<file path="src/rtl/tagged_reorder_queue.sv">
// tagged_reorder_queue: hands out tags, buffers tagged writes in any order, and releases the data in tag-allocation order.
// Ports: clk, rst (async, active-high); alloc_req/alloc_gnt/alloc_tag/full (tag allocation);
// wr_en/d (tagged write, tag in d[TAG_LSB+ADDR_W:TAG_LSB]); q/valid/ready (in-order output);
// count (tags allocated and not yet moved to q); err (sticky bad write); init_done (occupancy sweep finished).
module tagged_reorder_queue #(
  parameter int WIDTH   = 8,
  parameter int DEPTH   = 32,
  parameter int TAG_LSB = 0,
  parameter int ADDR_W  = $clog2(DEPTH)
) (
  input  logic              clk,
  input  logic              rst,
  input  logic              alloc_req,
  output logic              alloc_gnt,
  output logic [ADDR_W:0]   alloc_tag,
  output logic              full,
  input  logic              wr_en,
  input  logic [WIDTH-1:0]  d,
  output logic [WIDTH-1:0]  q,
  output logic              valid,
  input  logic              ready,
  output logic [ADDR_W:0]   count,
  output logic              err,
  output logic              init_done
);
  typedef enum logic {INIT, RUN} state_t;
  state_t state, state_nx;
  logic [ADDR_W-1:0] sweep;
  logic [ADDR_W:0] beg_ptr, end_ptr, wtag;
  logic [DEPTH-1:0] occ;
  logic [WIDTH-1:0] ram [DEPTH];
  logic wr_ok, retire;
  assign init_done = state == RUN;
  assign full      = count == (ADDR_W+1)'(DEPTH);
  assign alloc_gnt = alloc_req && !full && init_done;
  assign alloc_tag = end_ptr;
  assign wtag      = d[TAG_LSB+ADDR_W:TAG_LSB];
  // Modular distance from the head keeps the window check correct across phase-bit wraps.
  assign wr_ok     = wr_en && init_done && (wtag - beg_ptr) < count && !occ[wtag[ADDR_W-1:0]];
  assign retire    = init_done && occ[beg_ptr[ADDR_W-1:0]] && (!valid || ready);
  always_comb state_nx = (state == INIT && sweep == ADDR_W'(DEPTH-1)) ? RUN : state;
  always_ff @(posedge clk or posedge rst) begin
    if (rst) begin
      state   <= INIT;
      sweep   <= '0;
      beg_ptr <= '0;
      end_ptr <= '0;
      count   <= '0;
      valid   <= 1'b0;
      q       <= '0;
      err     <= 1'b0;
    end else begin
      state <= state_nx;
      if (!init_done) sweep <= sweep + ADDR_W'(1);
      if (alloc_gnt) end_ptr <= end_ptr + (ADDR_W+1)'(1);
      if (retire) beg_ptr <= beg_ptr + (ADDR_W+1)'(1);
      count <= count + (ADDR_W+1)'(alloc_gnt) - (ADDR_W+1)'(retire);
      valid <= retire || (valid && !ready);
      if (retire) q <= ram[beg_ptr[ADDR_W-1:0]];
      if (wr_en && !wr_ok) err <= 1'b1;
    end
  end
  // Occupancy and data are not reset; the INIT sweep clears occupancy and nothing reads it before RUN.
  always_ff @(posedge clk) begin
    if (!init_done) occ[sweep] <= 1'b0;
    if (retire) occ[beg_ptr[ADDR_W-1:0]] <= 1'b0;
    if (wr_ok) begin
      occ[wtag[ADDR_W-1:0]] <= 1'b1;
      ram[wtag[ADDR_W-1:0]] <= d;
    end
  end
endmodule
</file>
<file path="config.mk">
export PLATFORM = ihp-sg13g2
export DESIGN_NAME = tagged_reorder_queue
export DESIGN_NICKNAME = d
export VERILOG_FILES = /design/src/rtl/tagged_reorder_queue.sv
export SDC_FILE = /design/constraint.sdc
export NUM_CORES = 1
export LEC_CHECK = 0
export BUFFER_PORTS_ARGS = -buffer_cell sg13g2_buf_2
export CAP_MARGIN = 5
export CORE_UTILIZATION = 40
export CTS_BUF_LIST = sg13g2_buf_4 sg13g2_buf_8 sg13g2_buf_16
export DETAILED_ROUTE_END_ITERATION = 6
export GPL_ROUTABILITY_DRIVEN = 0
export SETUP_SLACK_MARGIN = 0.3
export SYNTH_ARGS = -nofsm -noshare
export SYNTH_HDL_FRONTEND = slang
export SYNTH_SLANG_ARGS = --single-unit
</file>
<file path="constraint.sdc">
create_clock -name clk -period 4.6 [get_ports clk]
set_clock_uncertainty 0.05 [all_clocks]
set_input_delay 0.92 -clock clk [delete_from_list [all_inputs] [get_ports clk]]
set_output_delay 0.92 -clock clk [all_outputs]
set_load 0.005 [all_outputs]
</file>
==> Implementation_results.wiki <==
{| class="wikitable"
! Metric !! Value
|-
| Vias per cell || just over 6
|-
| Sequential fraction of the synthesis area || between 50% and 60%
|-
| Flip-flop and latch area || between 15,000 and 20,000 sq um
|-
| Multi-input logic area || 10,200 sq um
|-
| Vertical extent of the die || between 200 and 300 um
|-
| Relative slew slack || about 65%
|-
| Number of iterations in the first detailed-routing pass || 4
|-
| Total of max-cap violations || 0
|-
| RSZ-0062 raised after global routing || false
|-
| Fraction of layout instances using a drive strength above 1 || 6.41%
|-
| Critical Path Source Type || primary input
|-
| Max Transition Viols Final || 0
|-
| Tap cells || 0
|-
| Post-CTS sizing || 0
|-
| Filler cell count in the final layout || between 3,000 and 4,000
|-
| Grt total ovfl || 0
|-
| Endpoints failing setup || 0
|-
| Starting utilization of the core area || between 40% and 50%
|-
| Dpl ws || approximately 0.73 ns
|-
| Category of the worst setup path capture point || register
|-
| Die area || ~90,000 sq um
|-
| Placeable core region || roughly 67,000 sq um
|-
| Nets || approximately 1,600
|-
| Number of design-rule violations left by the first detailed-router iteration || ~460
|-
| FF-to-FF path depth || 10
|-
| Clock slew at the register clock pins of the worst setup and hold paths || ~0.03 ns
|-
| Clock latency on the worst-skew pair || between 0.3 and 0.4 ns
|-
| Clock buffers created by TritonCTS || 50
|-
| Layout Utilization || between 40% and 50%
|-
| Yosys top cell by area || sg13g2_dfrbpq_1
|-
| Static leakage || around 2400 nW
|-
| IO Port Bufs || 37
|-
| Top-area cell type share of the netlist area || approximately 58%
|-
| Hold path cells || 1
|-
| Per-instance average area after synthesis || 23.1 sq um
|-
| Number of antenna violations at the first check in global routing || 0
|-
| Total wirelength of the detailed-routed design || between 40,000 and 50,000 um
|-
| Distinct cells, synth || 35
|-
| Most used flip-flop cell after synthesis || sg13g2_dfrbpq_1
|-
| Worst Tran Pin Value || 0.865 ns
|-
| Ranking of synthesized cells by area || sg13g2_dfrbpq_1, sg13g2_mux4_1, sg13g2_mux2_1
|-
| Least setup slack across all paths after layout || 1.02 ns
|-
| Total routing usage reported by global routing || ~7.3%
|-
| Vias in the first global route || ~10,000
|-
| Wire length per cell after detailed routing || ~32 um
|-
| Final Hold Viols || 0
|-
| Cell area after synthesis || around 27,000 sq um
|-
| Level count of the clock H-tree || 3
|-
| Die X || about 300 um
|-
| Num Clock Sinks || around 320
|-
| CTS Root Buffer Type || sg13g2_buf_8
|-
| Pin count of the biggest net entering global routing || 9
|-
| Layout Area Growth over Synthesis || 16.1%
|-
| Buffer count from post-CTS setup fixing || 0
|-
| Count of pins on the block boundary || 38
|-
| Pins over their fanout limit || 0
|-
| Pwr dens || 257 nW/um^2
|-
| Final period utilization || just under 80%
|-
| Arrival time of the worst setup path || ~3.7 ns
|-
| Worst hold slack across all endpoints || roughly 0.22 ns
|-
| Status || finished clean
|-
| Fmax || between 200 and 300 MHz
|-
| Count of nets left with antenna violations after detail routing || 0
|-
| DRC violations left || 0
|-
| Placed wire-length estimate || 36,800 um
|-
| Peak supply drop || about 4500 uV
|-
| Largest driver fanout on the critical path || 8
|-
| Total via count in the routed design || 9,642
|-
| Count of warnings emitted by yosys || 1
|-
| Diode insertion count for antenna repair || 0
|-
| Number of instances in the synthesized netlist || around 1,200
|-
| Critical path type || primary input to register
|-
| TritonCTS clock tree || done
|-
| Final Critical Period || 3.58 ns
|-
| Setup Total Neg Slack || 0 ns
|-
| First-pass GRT wire length || roughly 75,000 um
|-
| Row count || between 60 and 70
|-
| CP Data Required Time || between 4 and 5 ns
|-
| Clk buf depth || 3
|-
| Yosys reg bits || 322
|-
| Hold/Removal Path Class || register to register
|-
| Cts hold-fix bufs || 0
|}
-- metrics by stage --
| step | cell area [sq um] | cells | power [mW] |
|---|---|---|---|
| floorplan | 29400 | 1473 | 5.41 |
| global placement | 29300 | 1503 | 5.64 |
| detailed placement | 29300 | 1503 | 5.66 |
| CTS | 31800 | 1561 | 8.18 |
| global route | 31800 | 1561 | 8.39 |
| finish | 31800 | 1561 | 8.16 |
-- area by class of cell --
class                   instances  share of cell area (%)
flip-flops and latches        322                    49.7
multi-input cells             731                    32.2
clock buffers                  58                    7.67
tie cells                     288                    6.58
repair buffers                148                    3.59
inverters                      14                   0.246
-- state kept, by name (all words and copies together) (netlist names) --
register	cells
occ	32
count	6
valid	1
alloc_tag	6
err	1
ram	256
q	8
sweep	5
init_done	1
beg_ptr	6
-- per-layer routing --
layer	global-route usage [%]	up-vias	wire, um
Metal4	0.417	0	1700
Metal1	-	4996	-
Metal5	0	-	0
Metal2	16.8	4459	24400
Metal3	12.4	187	23500
-- worst paths after layout --
kind,start,end,slack [ns]
worst max-delay path,d[1],ram[21][6]$_DFFE_PP_,1.02
worst min-delay path,ram[28][1]$_DFFE_PP_,ram[28][1]$_DFFE_PP_,0.22
worst max register to register,beg_ptr[0]$_DFFE_PP0P_,ram[21][6]$_DFFE_PP_,1.45
worst min register to register,ram[28][1]$_DFFE_PP_,ram[28][1]$_DFFE_PP_,0.22
max in group asynchronous,rst,q[5]$_DFFE_PP0P_,2.92
min in group asynchronous,rst,alloc_tag[1]$_DFFE_PP0P_,0.77
-- cell families after synthesis --
family          synth area share, %
other cells                  0.0265
buf+inv                        4.86
simple gates                   13.0
xor+xnor                       1.43
compound gates                 4.55
mux                            18.5
flops                          57.7
-- power by group --
group          internal [mW]  total [mW]  switching [mW]
clock network           1.68        2.53           0.842
logic                  0.752        1.39           0.636
registers               4.13        4.25           0.115
-- critical path, stage by stage --
cell             delay [ns]
sg13g2_buf_2           0.15
sg13g2_nand2b_1        0.11
sg13g2_a221oi_1        0.39
sg13g2_o21ai_1         0.24
sg13g2_mux2_2          0.20
sg13g2_a221oi_1        0.11
sg13g2_nor4_2          0.39
sg13g2_buf_1           0.26
sg13g2_buf_1           0.20
sg13g2_nand4_1         0.53
sg13g2_mux2_1          0.24
-- cells in the mapped netlist (9+ instances only) --
cell type / instances
sg13g2_inv_1: 13
sg13g2_nor2_1: 48
sg13g2_nand2_1: 24
sg13g2_nand2b_1: 97
sg13g2_or2_1: 26
sg13g2_xnor2_1: 22
sg13g2_buf_4: 34
sg13g2_buf_1: 67
sg13g2_mux2_1: 109
sg13g2_nand3_1: 22
sg13g2_nand4_1: 39
sg13g2_nor2b_1: 21
sg13g2_mux4_1: 80
sg13g2_a22oi_1: 36
sg13g2_dfrbpq_1: 322
sg13g2_buf_2: 9
sg13g2_and2_1: 83
sg13g2_o21ai_1: 52
sg13g2_a21oi_1: 30
-- cell usage in the layout (no fill, tap or decap), types with 36 or more instances in the layout --
| cell type | n |
|---|---|
| sg13g2_o21ai_1 | 52 |
| sg13g2_buf_16 | 49 |
| sg13g2_tiehi | 288 |
| sg13g2_a22oi_1 | 36 |
| sg13g2_nand2b_1 | 97 |
| sg13g2_dfrbpq_1 | 322 |
| sg13g2_nand4_1 | 39 |
| sg13g2_mux2_1 | 109 |
| sg13g2_buf_2 | 37 |
| sg13g2_buf_1 | 111 |
| sg13g2_and2_1 | 83 |
| sg13g2_mux4_1 | 80 |
| sg13g2_nor2_1 | 48 |
Note: power is estimated with default switching activity, not from simulation.
